==> src/rtl/frame_src_ctrl_if.sv <==
// Control, camera, UART and frame-buffer signals of the frame source controller.
// master drives the requests and pixel sources; slave is the controller.
interface frame_src_ctrl_if #(
    parameter int DATA_WIDTH = 8,
    parameter int ADDR_WIDTH = 14
);
    logic                    start;
    logic                    abort;
    logic                    mode_req;
    logic                    cam_vsync;
    logic                    cam_pixel_valid;
    logic [3*DATA_WIDTH-1:0] cam_rgb;
    logic                    uart_pixel_done;
    logic [3*DATA_WIDTH-1:0] uart_rgb;
    logic                    cam_mode;
    logic                    fb_we;
    logic [ADDR_WIDTH-1:0]   fb_addr;
    logic [3*DATA_WIDTH-1:0] fb_wdata;
    logic                    busy;
    logic                    frame_ready;
    logic                    err_timeout;
    logic                    err_sync;

    modport master (
        output start, abort, mode_req, cam_vsync, cam_pixel_valid, cam_rgb,
               uart_pixel_done, uart_rgb,
        input  cam_mode, fb_we, fb_addr, fb_wdata, busy, frame_ready,
               err_timeout, err_sync
    );

    modport slave (
        input  start, abort, mode_req, cam_vsync, cam_pixel_valid, cam_rgb,
               uart_pixel_done, uart_rgb,
        output cam_mode, fb_we, fb_addr, fb_wdata, busy, frame_ready,
               err_timeout, err_sync
    );
endinterface

==> src/rtl/frame_src_ctrl.sv <==
// Captures one frame from either the camera or the UART pixel stream into a
// frame buffer, with abort, UART stall timeout and camera resync handling.
module frame_src_ctrl #(
    parameter int DATA_WIDTH     = 8,
    parameter int IMG_WIDTH      = 80,
    parameter int IMG_HEIGHT     = 120,
    parameter int TOTAL_PIXELS   = IMG_WIDTH * IMG_HEIGHT,
    parameter int ADDR_WIDTH     = $clog2(TOTAL_PIXELS),
    parameter int TIMEOUT_CYCLES = 1_000_000
) (
    input  logic            clk,
    input  logic            reset,
    frame_src_ctrl_if.slave bus
);
    localparam int IDLE_W = $clog2(TIMEOUT_CYCLES + 1);
    localparam int PIX_W  = 3 * DATA_WIDTH;

    typedef enum logic [2:0] {IDLE, CAM_WAIT_VSYNC, CAM_RX, UART_RX, DONE} state_t;

    state_t            state, state_nxt;
    logic [ADDR_WIDTH-1:0] pix_cnt, pix_cnt_nxt;
    logic [IDLE_W-1:0] idle_cnt, idle_cnt_nxt;
    logic              vsync_q, vsync_rise;
    logic              cam_mode_q, cam_mode_nxt;
    logic              we_q, we_nxt;
    logic [ADDR_WIDTH-1:0] addr_q, addr_nxt;
    logic [PIX_W-1:0]  wdata_q, wdata_nxt;
    logic              busy_q, busy_nxt;
    logic              ready_q, ready_nxt;
    logic              tmo_q, tmo_nxt;
    logic              sync_q, sync_nxt;
    logic              take;
    logic [PIX_W-1:0]  pix;
    logic              last;

    assign vsync_rise = bus.cam_vsync & ~vsync_q;
    assign last       = (pix_cnt == ADDR_WIDTH'(TOTAL_PIXELS - 1));

    always_ff @(posedge clk or posedge reset) begin
        if (reset) state <= IDLE;
        else       state <= state_nxt;
    end

    always_comb begin
        state_nxt    = state;
        pix_cnt_nxt  = pix_cnt;
        idle_cnt_nxt = idle_cnt;
        cam_mode_nxt = cam_mode_q;
        we_nxt       = 1'b0;
        addr_nxt     = addr_q;
        wdata_nxt    = wdata_q;
        ready_nxt    = 1'b0;
        tmo_nxt      = 1'b0;
        sync_nxt     = 1'b0;
        take         = 1'b0;
        pix          = '0;

        case (state)
            IDLE: if (bus.start) begin
                cam_mode_nxt = bus.mode_req;
                pix_cnt_nxt  = '0;
                idle_cnt_nxt = '0;
                state_nxt    = bus.mode_req ? CAM_WAIT_VSYNC : UART_RX;
            end
            CAM_WAIT_VSYNC: if (bus.cam_vsync) state_nxt = CAM_RX;
            CAM_RX: begin
                // A fresh vsync restarts the frame; any pixel on that cycle is dropped.
                if (vsync_rise) begin
                    pix_cnt_nxt = '0;
                    sync_nxt    = 1'b1;
                end else if (bus.cam_pixel_valid) begin
                    take = 1'b1;
                    pix  = bus.cam_rgb;
                end
            end
            UART_RX: begin
                if (bus.uart_pixel_done) begin
                    take         = 1'b1;
                    pix          = bus.uart_rgb;
                    idle_cnt_nxt = '0;
                end else if (idle_cnt == IDLE_W'(TIMEOUT_CYCLES - 1)) begin
                    tmo_nxt   = 1'b1;
                    state_nxt = IDLE;
                end else begin
                    idle_cnt_nxt = idle_cnt + IDLE_W'(1);
                end
            end
            DONE: begin
                ready_nxt = 1'b1;
                state_nxt = IDLE;
            end
            default: state_nxt = IDLE;
        endcase

        if (take) begin
            we_nxt    = 1'b1;
            addr_nxt  = pix_cnt;
            wdata_nxt = pix;
            if (last) state_nxt = DONE;
            else      pix_cnt_nxt = pix_cnt + ADDR_WIDTH'(1);
        end

        // Abort overrides everything else decided this cycle.
        if (bus.abort && state != IDLE) begin
            state_nxt   = IDLE;
            pix_cnt_nxt = pix_cnt;
            we_nxt      = 1'b0;
            addr_nxt    = addr_q;
            wdata_nxt   = wdata_q;
            ready_nxt   = 1'b0;
            tmo_nxt     = 1'b0;
            sync_nxt    = 1'b0;
        end

        busy_nxt = (state_nxt != IDLE);
    end

    always_ff @(posedge clk or posedge reset) begin
        if (reset) begin
            pix_cnt    <= '0;
            idle_cnt   <= '0;
            vsync_q    <= 1'b0;
            cam_mode_q <= 1'b0;
            we_q       <= 1'b0;
            addr_q     <= '0;
            wdata_q    <= '0;
            busy_q     <= 1'b0;
            ready_q    <= 1'b0;
            tmo_q      <= 1'b0;
            sync_q     <= 1'b0;
        end else begin
            pix_cnt    <= pix_cnt_nxt;
            idle_cnt   <= idle_cnt_nxt;
            vsync_q    <= bus.cam_vsync;
            cam_mode_q <= cam_mode_nxt;
            we_q       <= we_nxt;
            addr_q     <= addr_nxt;
            wdata_q    <= wdata_nxt;
            busy_q     <= busy_nxt;
            ready_q    <= ready_nxt;
            tmo_q      <= tmo_nxt;
            sync_q     <= sync_nxt;
        end
    end

    assign bus.cam_mode    = cam_mode_q;
    assign bus.fb_we       = we_q;
    assign bus.fb_addr     = addr_q;
    assign bus.fb_wdata    = wdata_q;
    assign bus.busy        = busy_q;
    assign bus.frame_ready = ready_q;
    assign bus.err_timeout = tmo_q;
    assign bus.err_sync    = sync_q;
endmodule

==> src/flat_wrapper.sv <==
// flat-port wrapper written by rule: the top's interface ports become plain ports
module frame_src_ctrl_flat 
#(
    parameter int DATA_WIDTH     = 8,
    parameter int IMG_WIDTH      = 80,
    parameter int IMG_HEIGHT     = 120,
    parameter int TOTAL_PIXELS   = IMG_WIDTH * IMG_HEIGHT,
    parameter int ADDR_WIDTH     = $clog2(TOTAL_PIXELS),
    parameter int TIMEOUT_CYCLES = 1_000_000
)
  (clk, reset, bus_start, bus_abort, bus_mode_req, bus_cam_vsync, bus_cam_pixel_valid, bus_cam_rgb, bus_uart_pixel_done, bus_uart_rgb, bus_cam_mode, bus_fb_we, bus_fb_addr, bus_fb_wdata, bus_busy, bus_frame_ready, bus_err_timeout, bus_err_sync);
  frame_src_ctrl_if #(.DATA_WIDTH(DATA_WIDTH), .ADDR_WIDTH(ADDR_WIDTH)) bus_i ();
  input  logic clk;
  input  logic reset;
  input wire logic [$bits(bus_i.start)-1:0] bus_start;
  input wire logic [$bits(bus_i.abort)-1:0] bus_abort;
  input wire logic [$bits(bus_i.mode_req)-1:0] bus_mode_req;
  input wire logic [$bits(bus_i.cam_vsync)-1:0] bus_cam_vsync;
  input wire logic [$bits(bus_i.cam_pixel_valid)-1:0] bus_cam_pixel_valid;
  input wire logic [$bits(bus_i.cam_rgb)-1:0] bus_cam_rgb;
  input wire logic [$bits(bus_i.uart_pixel_done)-1:0] bus_uart_pixel_done;
  input wire logic [$bits(bus_i.uart_rgb)-1:0] bus_uart_rgb;
  output wire logic [$bits(bus_i.cam_mode)-1:0] bus_cam_mode;
  output wire logic [$bits(bus_i.fb_we)-1:0] bus_fb_we;
  output wire logic [$bits(bus_i.fb_addr)-1:0] bus_fb_addr;
  output wire logic [$bits(bus_i.fb_wdata)-1:0] bus_fb_wdata;
  output wire logic [$bits(bus_i.busy)-1:0] bus_busy;
  output wire logic [$bits(bus_i.frame_ready)-1:0] bus_frame_ready;
  output wire logic [$bits(bus_i.err_timeout)-1:0] bus_err_timeout;
  output wire logic [$bits(bus_i.err_sync)-1:0] bus_err_sync;
  assign bus_i.start = bus_start;
  assign bus_i.abort = bus_abort;
  assign bus_i.mode_req = bus_mode_req;
  assign bus_i.cam_vsync = bus_cam_vsync;
  assign bus_i.cam_pixel_valid = bus_cam_pixel_valid;
  assign bus_i.cam_rgb = bus_cam_rgb;
  assign bus_i.uart_pixel_done = bus_uart_pixel_done;
  assign bus_i.uart_rgb = bus_uart_rgb;
  assign bus_cam_mode = bus_i.cam_mode;
  assign bus_fb_we = bus_i.fb_we;
  assign bus_fb_addr = bus_i.fb_addr;
  assign bus_fb_wdata = bus_i.fb_wdata;
  assign bus_busy = bus_i.busy;
  assign bus_frame_ready = bus_i.frame_ready;
  assign bus_err_timeout = bus_i.err_timeout;
  assign bus_err_sync = bus_i.err_sync;
  frame_src_ctrl #(.DATA_WIDTH(DATA_WIDTH), .IMG_WIDTH(IMG_WIDTH), .IMG_HEIGHT(IMG_HEIGHT), .TOTAL_PIXELS(TOTAL_PIXELS), .ADDR_WIDTH(ADDR_WIDTH), .TIMEOUT_CYCLES(TIMEOUT_CYCLES)) u_core (.clk(clk), .reset(reset), .bus(bus_i));
endmodule
==> config.mk <==
export PLATFORM = ihp-sg13g2
export DESIGN_NAME = frame_src_ctrl_flat
export DESIGN_NICKNAME = d
export VERILOG_FILES = /design/src/rtl/frame_src_ctrl_if.sv /design/src/rtl/frame_src_ctrl.sv /design/src/flat_wrapper.sv
export SDC_FILE = /design/constraint.sdc
export NUM_CORES = 1
export LEC_CHECK = 0
export BUFFER_PORTS_ARGS = -buffer_cell sg13g2_buf_2
export CORE_MARGIN = 24
export CORE_UTILIZATION = 47
export CTS_CLUSTER_DIAMETER = 30
export DETAILED_ROUTE_END_ITERATION = 8
export PLACE_DENSITY = 0.81
export SYNTH_ARGS = -nofsm -noshare
export SYNTH_HDL_FRONTEND = slang
export SYNTH_SLANG_ARGS = --single-unit
export TNS_END_PERCENT = 10
==> constraint.sdc <==
create_clock -name clk -period 5.4 [get_ports clk]
set_input_delay 0.54 -clock clk [delete_from_list [all_inputs] [get_ports clk]]
set_output_delay 0.54 -clock clk [all_outputs]
set_load 0.02 [all_outputs]
[After elaboration in Yosys (flattened, before gate mapping)]
Cells that the tools add are included.
Widths: inputs -> output; s select.
Storage, ports and cells
  bits in registers: 82
  input bits: 56
  output and inout port bits: 44
Cells by class
  add/subtract/negate cells: 2
  equal/unequal tests: 8
  multiplexer cells: 37
  bitwise operators: 3
  reduce and logical (&&, ||, !) cells: 8
Operators with widths (number)
  $mux 24: 3
  $mux 20: 3
  $mux 14: 4
  $pmux 24 s2: 1
  $pmux 20 s2: 1
  $pmux 14 s2: 1
  $mux 3: 7
  $add 20x1->20 const B: 1
  $eq 20x20->1 const B: 1
  $add 14x1->14 const B: 1
  $eq 14x14->1 const B: 1
  $mux 1: 14
  $pmux 3 s4: 1
  $eq 3x2->1 const B: 2
  $reduce_bool 3->1: 2
  $reduce_and 2->1: 2
  $eq 3x1->1 const B: 1
  $eq 3x3->1 const B: 1
  $logic_not 3->1: 1
  $ne 3x3->1 const B: 1
  $reduce_and 3->1: 1
  $mux 2: 1
  $ne 2x2->1 const B: 1
  $not 1->1: 2
  other kinds (4): 4

[Longest topological paths before layout]
Gate-level depths: netlist (run 1).
  word-level depth: 8
  mapped depth: 8

[Least setup slack after synthesis (run 1)]
No wires, ideal clock.
  kind: input to register
  start: input bus_start
  end: register u_core.idle_cnt[4]
  setup time: 122 ps
  arrival: 1352 ps
  data required time: 5278 ps
  path slack: 3926 ps
  cell stages on the path: 6
  path buffers: 1
  cell sequence: nand2b_2 -> o21ai_1 -> buf_8 -> nand4_1 -> nor3_1 -> mux2_1
Between the ends
  cells in the longest elaborated chain, start to end: 2
Ends and longest elaborated chain
  start: declaration: RTL line flat_wrapper.sv:15  | input wire logic [$bits(bus_i.start)-1:0] bus_start;
  $ne 2x2->1 (no line)
  $reduce_and 3->1 (no line)
  end signal: assignment: RTL line frame_src_ctrl.sv:133  | idle_cnt <= idle_cnt_nxt;
  end: declaration: RTL line frame_src_ctrl.sv:22  | logic [IDLE_W-1:0] idle_cnt, idle_cnt_nxt;
Every way passes these cells.
A chain may end at the register's enable or synchronous reset.

[Worst setup path in the final report (run 1)]
  start: register u_core.state[1]
  end: register u_core.idle_cnt[17]
Between the ends
  cells in the longest elaborated chain, start to end: 3
Ends and longest elaborated chain
  start: declaration: RTL line frame_src_ctrl.sv:20  | state_t state, state_nxt;
  start signal: assignment: RTL line frame_src_ctrl.sv:41  | else state <= state_nxt;
  $eq 3x2->1 / $logic_not 3->1 (equally long branches): RTL line frame_src_ctrl.sv:58  | case (state)
  $ne 3x3->1 (no line), or another cell as far along
  $reduce_and 3->1 (no line)
Parallel ways exist; a longest one is shown, timed or not.

==> flow_metrics.py, run 1 <==
metrics = {
    "sta": {
        "hold_violations": 0,
        "fmax_mhz": 578,
        "period_minus_slack_ps": 1730,
        "finClkSkew_ps": 4.98,
        "timing.setup.tns_ps": 0,
        "setup_ws_ps": 3670,
        "period_share_pct": 32.1,
        "drv_fanout": 1,
        "worstMarginPinSlew_ps": 525,
        "max_slew_margin_pct": 79.1,
        "setup_viol": 0,
        "final-max-slew-violation-count": 0,
        "rsz0062_at_grt": "false",
    },
    "cts": {
        "htree_num_levels": 4,
        "cts-buffers-inserted": 17,
        "tritoncts": "done",
        "clkSinkCount": 82,
        "cts_setup_buffers": 0,
        "insertion_delay_ps": 330,
        "path_clk_slew_ps": 40,
        "cts_resized": 0,
        "clk_path_buf_depth": 2,
        "cts_root_buf": "buf_4",
        "cts_hold_buf": 0,
    },
    "placed_design": {
        "numPortBuffers": 99,
        "dpl_worst_slack_ps": 3440,
        "place.gp.congestion": 0.623,
        "dpl_cell_area_mm2": 0.00844,
        "hpwl_um": 13100,
    },
    "global_route": {
        "first_global_vias": 3915,
        "grt_max_degree": 17,
        "antenna_found_initial": 0,
        "grt_pass1_wl_um": 26000,
        "gr-total-overflow": 0,
        "grtUsageTotal_pct": 7.33,
    },
    "setup_path": {
        "cp_cell_sequence": "buf_1 -> nand2b_2 -> o21ai_1 -> buf_1 -> nand4_1 -> or3_1 -> a21oi_1",
        "crit_top_cell": "buf_1",
        "arrival_ps": 1940,
        "cp-end-kind": "flip-flop",
        "r2r-start": "u_core.state[1]",
        "crit_fanout": 7,
        "slowest_delay_ps": 350,
        "cp.required_ps": 5600,
        "start_kind": "flip-flop",
        "r2r_slack_ps": 3670,
        "reg2regPathDepth": 7,
        "rr_endpoint": "u_core.idle_cnt[17]",
        "critPathKind": "flip-flop to flip-flop",
        "crit_slowest_cell": "nand4_1",
    },
    "cells_and_area": {
        "final_cell_area_mm2": 0.00891,
        "post-route-util_pct": 58.1,
        "multi_input_area_mm2": 0.00312,
        "regArea_mm2": 0.00402,
        "layout-drive-gt1-share_pct": 21.3,
        "syn2layout_area_growth_pct": 17.8,
        "diodes": 0,
        "nets": 626,
        "num-fill-cells": 818,
    },
    "pwr": {
        "irDropWorstVdd_mv": 6.35,
        "powerDensity_mw_per_mm2": 214,
        "p_leak_nw": 451,
    },
    "synth": {
        "synthesis.nets": 499,
        "ys.flop_type": "dfrbpq_1",
        "postSynthAreaPerCell_um2": 17.1,
        "syn_area_mm2": 0.00756,
        "post-synth-top-count-cell": "dfrbpq_1",
        "yosys.area.top_type_share_pct": 53.1,
        "synth-seq-cells": 82,
        "synth_seq_area_share_pct": 53.1,
        "yosys-top-cells-area": "dfrbpq_1 53%, o21ai_1 6.6%, nand2_1 4.5%",
        "ys_warn_count": 1,
        "synthTopCellsByCount": "82 x dfrbpq_1, 55 x o21ai_1, 47 x nand2_1",
        "yosysTopAreaCell": "dfrbpq_1",
        "synthCells": 443,
        "synth.distinct_cells": 34,
    },
    "die": {
        "row_count": 32,
        "fp.coreArea_mm2": 0.0153,
        "start_util_pct": 49.3,
        "tap_cells": 0,
        "die_h_um": 175,
        "io_pins": 100,
        "die_area_mm2": 0.0306,
        "fp.dieW_um": 175,
    },
    "min_path": {
        "hp-class": "flip-flop to flip-flop",
        "holdPathStages": 2,
        "min_from": "u_core.bus.fb_addr[9]",
        "holdPathEnd": "u_core.bus.fb_addr[9]",
    },
    "route": {
        "via_count": 3811,
        "top_layer": "Metal5",
        "metal4_length_um": 779,
        "ant_nets": 0,
        "wl_um": 16400,
        "avgRoutedWirePerCell_um": 28.2,
        "drt-metal2-wl_um": 7750,
        "metal3_length_um": 7810,
        "vias_per_cell": 6.55,
        "drc": 0,
        "drtIter0Drc": 293,
        "drt-pass1-iter-count": 4,
    },
    "outcome": {
        "outcome": "finished with violations",
        "violations": "fanout limit",
    },
    "job": {
        "drv_cap": 0,
    },
}
==> cell type report <==
class | count | share of cell area (%)
multi-input cells | 310 | 35.0
clock inverters | 14 | 0.856
inverters | 20 | 1.26
repair buffers | 139 | 13.3
clock buffers | 17 | 4.40
flip-flops and latches | 82 | 45.1
==> worst max-delay path: cells and delay by family, from the launching register on <==
family | cells | cell delay, ps
compound gates | 2 | 320
simple gates | 3 | 740
flops | 1 | 210
buf+inv | 2 | 340
==> report_power, final <==
part	total [mW]	internal, mW	switching (mW)
Clock	0.393	0.231	0.162
Combinational	0.448	0.161	0.287
Sequential	1.07	1.01	0.0536
Total	1.91	1.41	0.503
==> stage by stage <==
stage | std cells | hold WS (ps) | power, mW
final | 582 | 286 | 1.91
after global routing | 582 | 307 | 2.00
after CTS | 582 | 287 | 1.92
after detailed placement | 551 | 277 | 1.52
after global placement | 551 | 272 | 1.50
after floorplan | 443 | 280 | 1.36
==> registers in the layout (all words and copies together), names as in the netlist <==
register / count
u_core.bus.err_timeout: 1
u_core.bus.fb_addr: 14
u_core.bus.fb_wdata: 24
u_core.bus.frame_ready: 1
u_core.pix_cnt: 14
u_core.state: 3
u_core.vsync_q: 1
u_core.idle_cnt: 20
u_core.bus.fb_we: 1
u_core.bus.busy: 1
u_core.bus.cam_mode: 1
u_core.bus.err_sync: 1
==> per-layer routing <==
| metal | global-route usage (%) | vias to the layer above |
|---|---|---|
| Metal5 | 0 | - |
| Metal4 | 0.115 | 7 |
| Metal3 | 11.9 | 113 |
| Metal2 | 17.9 | 1788 |
| Metal1 | - | 1903 |
==> worst max path at each step <==
stage	startpoint	endpoint	slack [ps]	cells after the start
after CTS	u_core.state[1]	u_core.idle_cnt[17]	3680	7
after detailed placement	bus_cam_vsync	u_core.bus.fb_wdata[4]	3440	10
after floorplan	reset	u_core.bus.busy	3230	1
final	u_core.state[1]	u_core.idle_cnt[17]	3670	7
after global placement	bus_cam_vsync	u_core.bus.fb_wdata[6]	3500	10
after global routing	u_core.state[1]	u_core.idle_cnt[17]	3480	7
==> placed cells by master, fill, tap and decap left out, types with 7 or more instances in the layout <==
master,n
buf_2,99
dfrbpq_1,82
o21ai_1,55
nand2_1,47
buf_1,40
inv_1,32
a22oi_1,26
a21oi_1,23
nor2_1,22
nand3_1,19
buf_8,16
mux2_1,13
nand4_1,12
nor2b_1,11
and2_1,11
nand2b_1,9
and4_1,9
nor3_1,8
or3_1,7
==> kinds of logic (layout without fill, tap and decap cells) <==
kind of cell | after synthesis | count (layout) | share of synthesized area, %
buf+inv | 51 | 190 | 5.59
compound gates | 114 | 114 | 14.9
flops | 82 | 82 | 53.1
xor+xnor | 5 | 5 | 0.960
simple gates | 178 | 178 | 22.3
mux | 13 | 13 | 3.12
Note: power is estimated with default switching activity, not from simulation.
==> run 2, diff against run 1 <==
==> constraint.sdc (replaced) <==
create_clock -name clk -period 1.8 [get_ports clk]
set_input_delay 0.18 -clock clk [delete_from_list [all_inputs] [get_ports clk]]
set_output_delay 0.18 -clock clk [all_outputs]
set_load 0.02 [all_outputs]
==> run 2 against run 1 <==
Against the previous run: sequential power rose to 3.0 times the previous value; largest cell class unchanged; total power rose to 3.0 times the previous value; the run still ends with fanout limit unresolved; utilization is 0.40 points higher; cell count rose by 1.2%; via count shrank 0.92%; critical endpoint is now u_core.bus.fb_wdata[14]; routed wire length decreased by 0.62%.
==> flow_metrics.py, run 2 (same netlist as run 1, synthesis figures left out) <==
metrics = {
    "outcome": {
        "outcome": "finished with violations",
        "violations": "fanout limit",
    },
    "die": {
        "start_util_pct": 49.3,
        "tap_cells": 0,
        "fp.coreArea_mm2": 0.0153,
        "io_pins": 100,
        "fp.dieW_um": 175,
        "row_count": 32,
        "die_h_um": 175,
        "die_area_mm2": 0.0306,
    },
    "route": {
        "drt-pass1-iter-count": 4,
        "avgRoutedWirePerCell_um": 27.7,
        "wl_um": 16300,
        "metal3_length_um": 8110,
        "drtIter0Drc": 208,
        "metal4_length_um": 435,
        "drc": 0,
        "via_count": 3776,
        "drt-metal2-wl_um": 7740,
        "ant_nets": 0,
        "vias_per_cell": 6.41,
    },
    "setup_path": {
        "r2r-start": "u_core.state[0]",
        "r2r_slack_ps": 240,
        "cp-end-kind": "flip-flop",
        "cp.required_ps": 2000,
        "reg2regPathDepth": 8,
        "start_kind": "input pin",
        "crit_fanout": 8,
        "rr_endpoint": "u_core.bus.fb_wdata[14]",
        "arrival_ps": 1810,
        "critPathKind": "input pin to flip-flop",
    },
    "job": {
        "drv_cap": 0,
    },
    "sta": {
        "timing.setup.tns_ps": 0,
        "rsz0062_at_grt": "false",
        "worstMarginPinSlew_ps": 557,
        "hold_violations": 0,
        "final-max-slew-violation-count": 0,
        "fmax_mhz": 622,
        "drv_fanout": 1,
        "max_slew_margin_pct": 77.8,
        "setup_viol": 0,
        "period_share_pct": 89.3,
        "period_minus_slack_ps": 1610,
        "finClkSkew_ps": 4.22,
    },
    "pwr": {
        "p_sw_share_pct": 26.4,
        "switching_power_mw": 1.51,
        "combPwrFrac_pct": 23.4,
        "p_leak_nw": 451,
        "irDropWorstVdd_mv": 10.4,
        "powerDensity_mw_per_mm2": 639,
        "clkPwrFrac_pct": 20.6,
        "p_int_mw": 4.22,
        "p_seq_share_pct": 56.0,
    },
    "min_path": {
        "min_from": "bus_abort",
        "hp-class": "input pin to flip-flop",
        "holdPathEnd": "u_core.bus.frame_ready",
        "holdPathStages": 2,
    },
    "placed_design": {
        "hpwl_um": 13100,
        "numPortBuffers": 99,
        "place.gp.congestion": 0.629,
    },
    "cells_and_area": {
        "largest_register_ffs": 24,
        "nets": 633,
        "layout-drive-gt1-share_pct": 21.2,
        "final_cell_mix": "99 x buf_2, 82 x dfrbpq_1, 55 x o21ai_1",
        "diodes": 0,
        "syn2layout_area_growth_pct": 18.6,
        "post-route-util_pct": 58.5,
        "final_common_cell": "buf_2",
    },
    "cts": {
        "insertion_delay_ps": 330,
        "tritoncts": "done",
        "clk_path_buf_depth": 2,
        "cts-buffers-inserted": 17,
        "cts_root_buf": "buf_4",
        "htree_num_levels": 4,
        "path_clk_slew_ps": 40,
        "cts_setup_buffers": 0,
        "clkSinkCount": 82,
    },
    "global_route": {
        "first_global_vias": 3910,
        "antenna_found_initial": 0,
        "grtUsageTotal_pct": 7.11,
        "grt_pass1_wl_um": 25500,
        "gr-total-overflow": 0,
        "grt_max_degree": 17,
    },
}
==> run 2: stage by stage <==
step / hold WS [ps] / area (um2) / total power [mW] / setup WS, ps / instances
after floorplan: 212 / 7560 / 4.07 / 517 / 443
after global placement: 271 / 8480 / 4.51 / 372 / 557
after global routing: 22.0 / 8970 / 5.99 / 105 / 589
after CTS: 26.4 / 8970 / 5.76 / 234 / 589
after detailed placement: 277 / 8480 / 4.57 / 269 / 557
final: 36.4 / 8970 / 5.73 / 193 / 589
==> run 2: routing by layer <==
| layer | share of wire (%) | track usage (%) | up-vias |
|---|---|---|---|
| Metal3 | 50 | 12.4 | 81 |
| Metal5 | 0 | 0 | - |
| Metal2 | 48 | 16.3 | 1774 |
| Metal1 | - | - | 1921 |
| Metal4 | 2.7 | 0.130 | 0 |
==> run 2: cell type report <==
class,instances,area (um2)
fillers,796,6360
flip-flops and latches,82,4020
multi-input cells,310,3120
repair buffers,146,1250
clock buffers,17,392
inverters,20,114
clock inverters,14,76.2
==> run 2: worst max path at each step <==
stage	end	slack (ps)	cells after the start	from
final	u_core.bus.fb_wdata[14]	190	10	bus_cam_vsync
after detailed placement	u_core.bus.fb_wdata[18]	270	8	u_core.state[0]
after global routing	u_core.bus.fb_wdata[10]	100	10	bus_cam_vsync
after CTS	u_core.bus.fb_wdata[10]	230	10	bus_cam_vsync
after floorplan	u_core.idle_cnt[4]	520	7	u_core.state[1]
after global placement	u_core.bus.fb_wdata[17]	370	9	bus_cam_vsync
==> run 2: power by group through the flow <==
stage	clock, mW	sequential (mW)	combinational [mW]
2_1_floorplan	0	3.38	0.688
3_3_place_gp	0	3.21	1.30
3_5_place_dp	0	3.23	1.34
4_1_cts	1.21	3.21	1.35
5_1_grt	1.28	3.24	1.47
6_report	1.18	3.21	1.34
==> run 2: repair_timing <==
item,CTS,global route
hold endpoints to repair,1,0
hold buffers,1,0
gates resized for setup,0,0
==> run 2: critical path: stages <==
cell           delay, ps
dlygate4sd3_1        370
buf_2                110
nor2b_1               90
o21ai_1              200
nand2_1              270
buf_1                180
buf_1                130
buf_1                160
nand2_1               80
o21ai_1               50
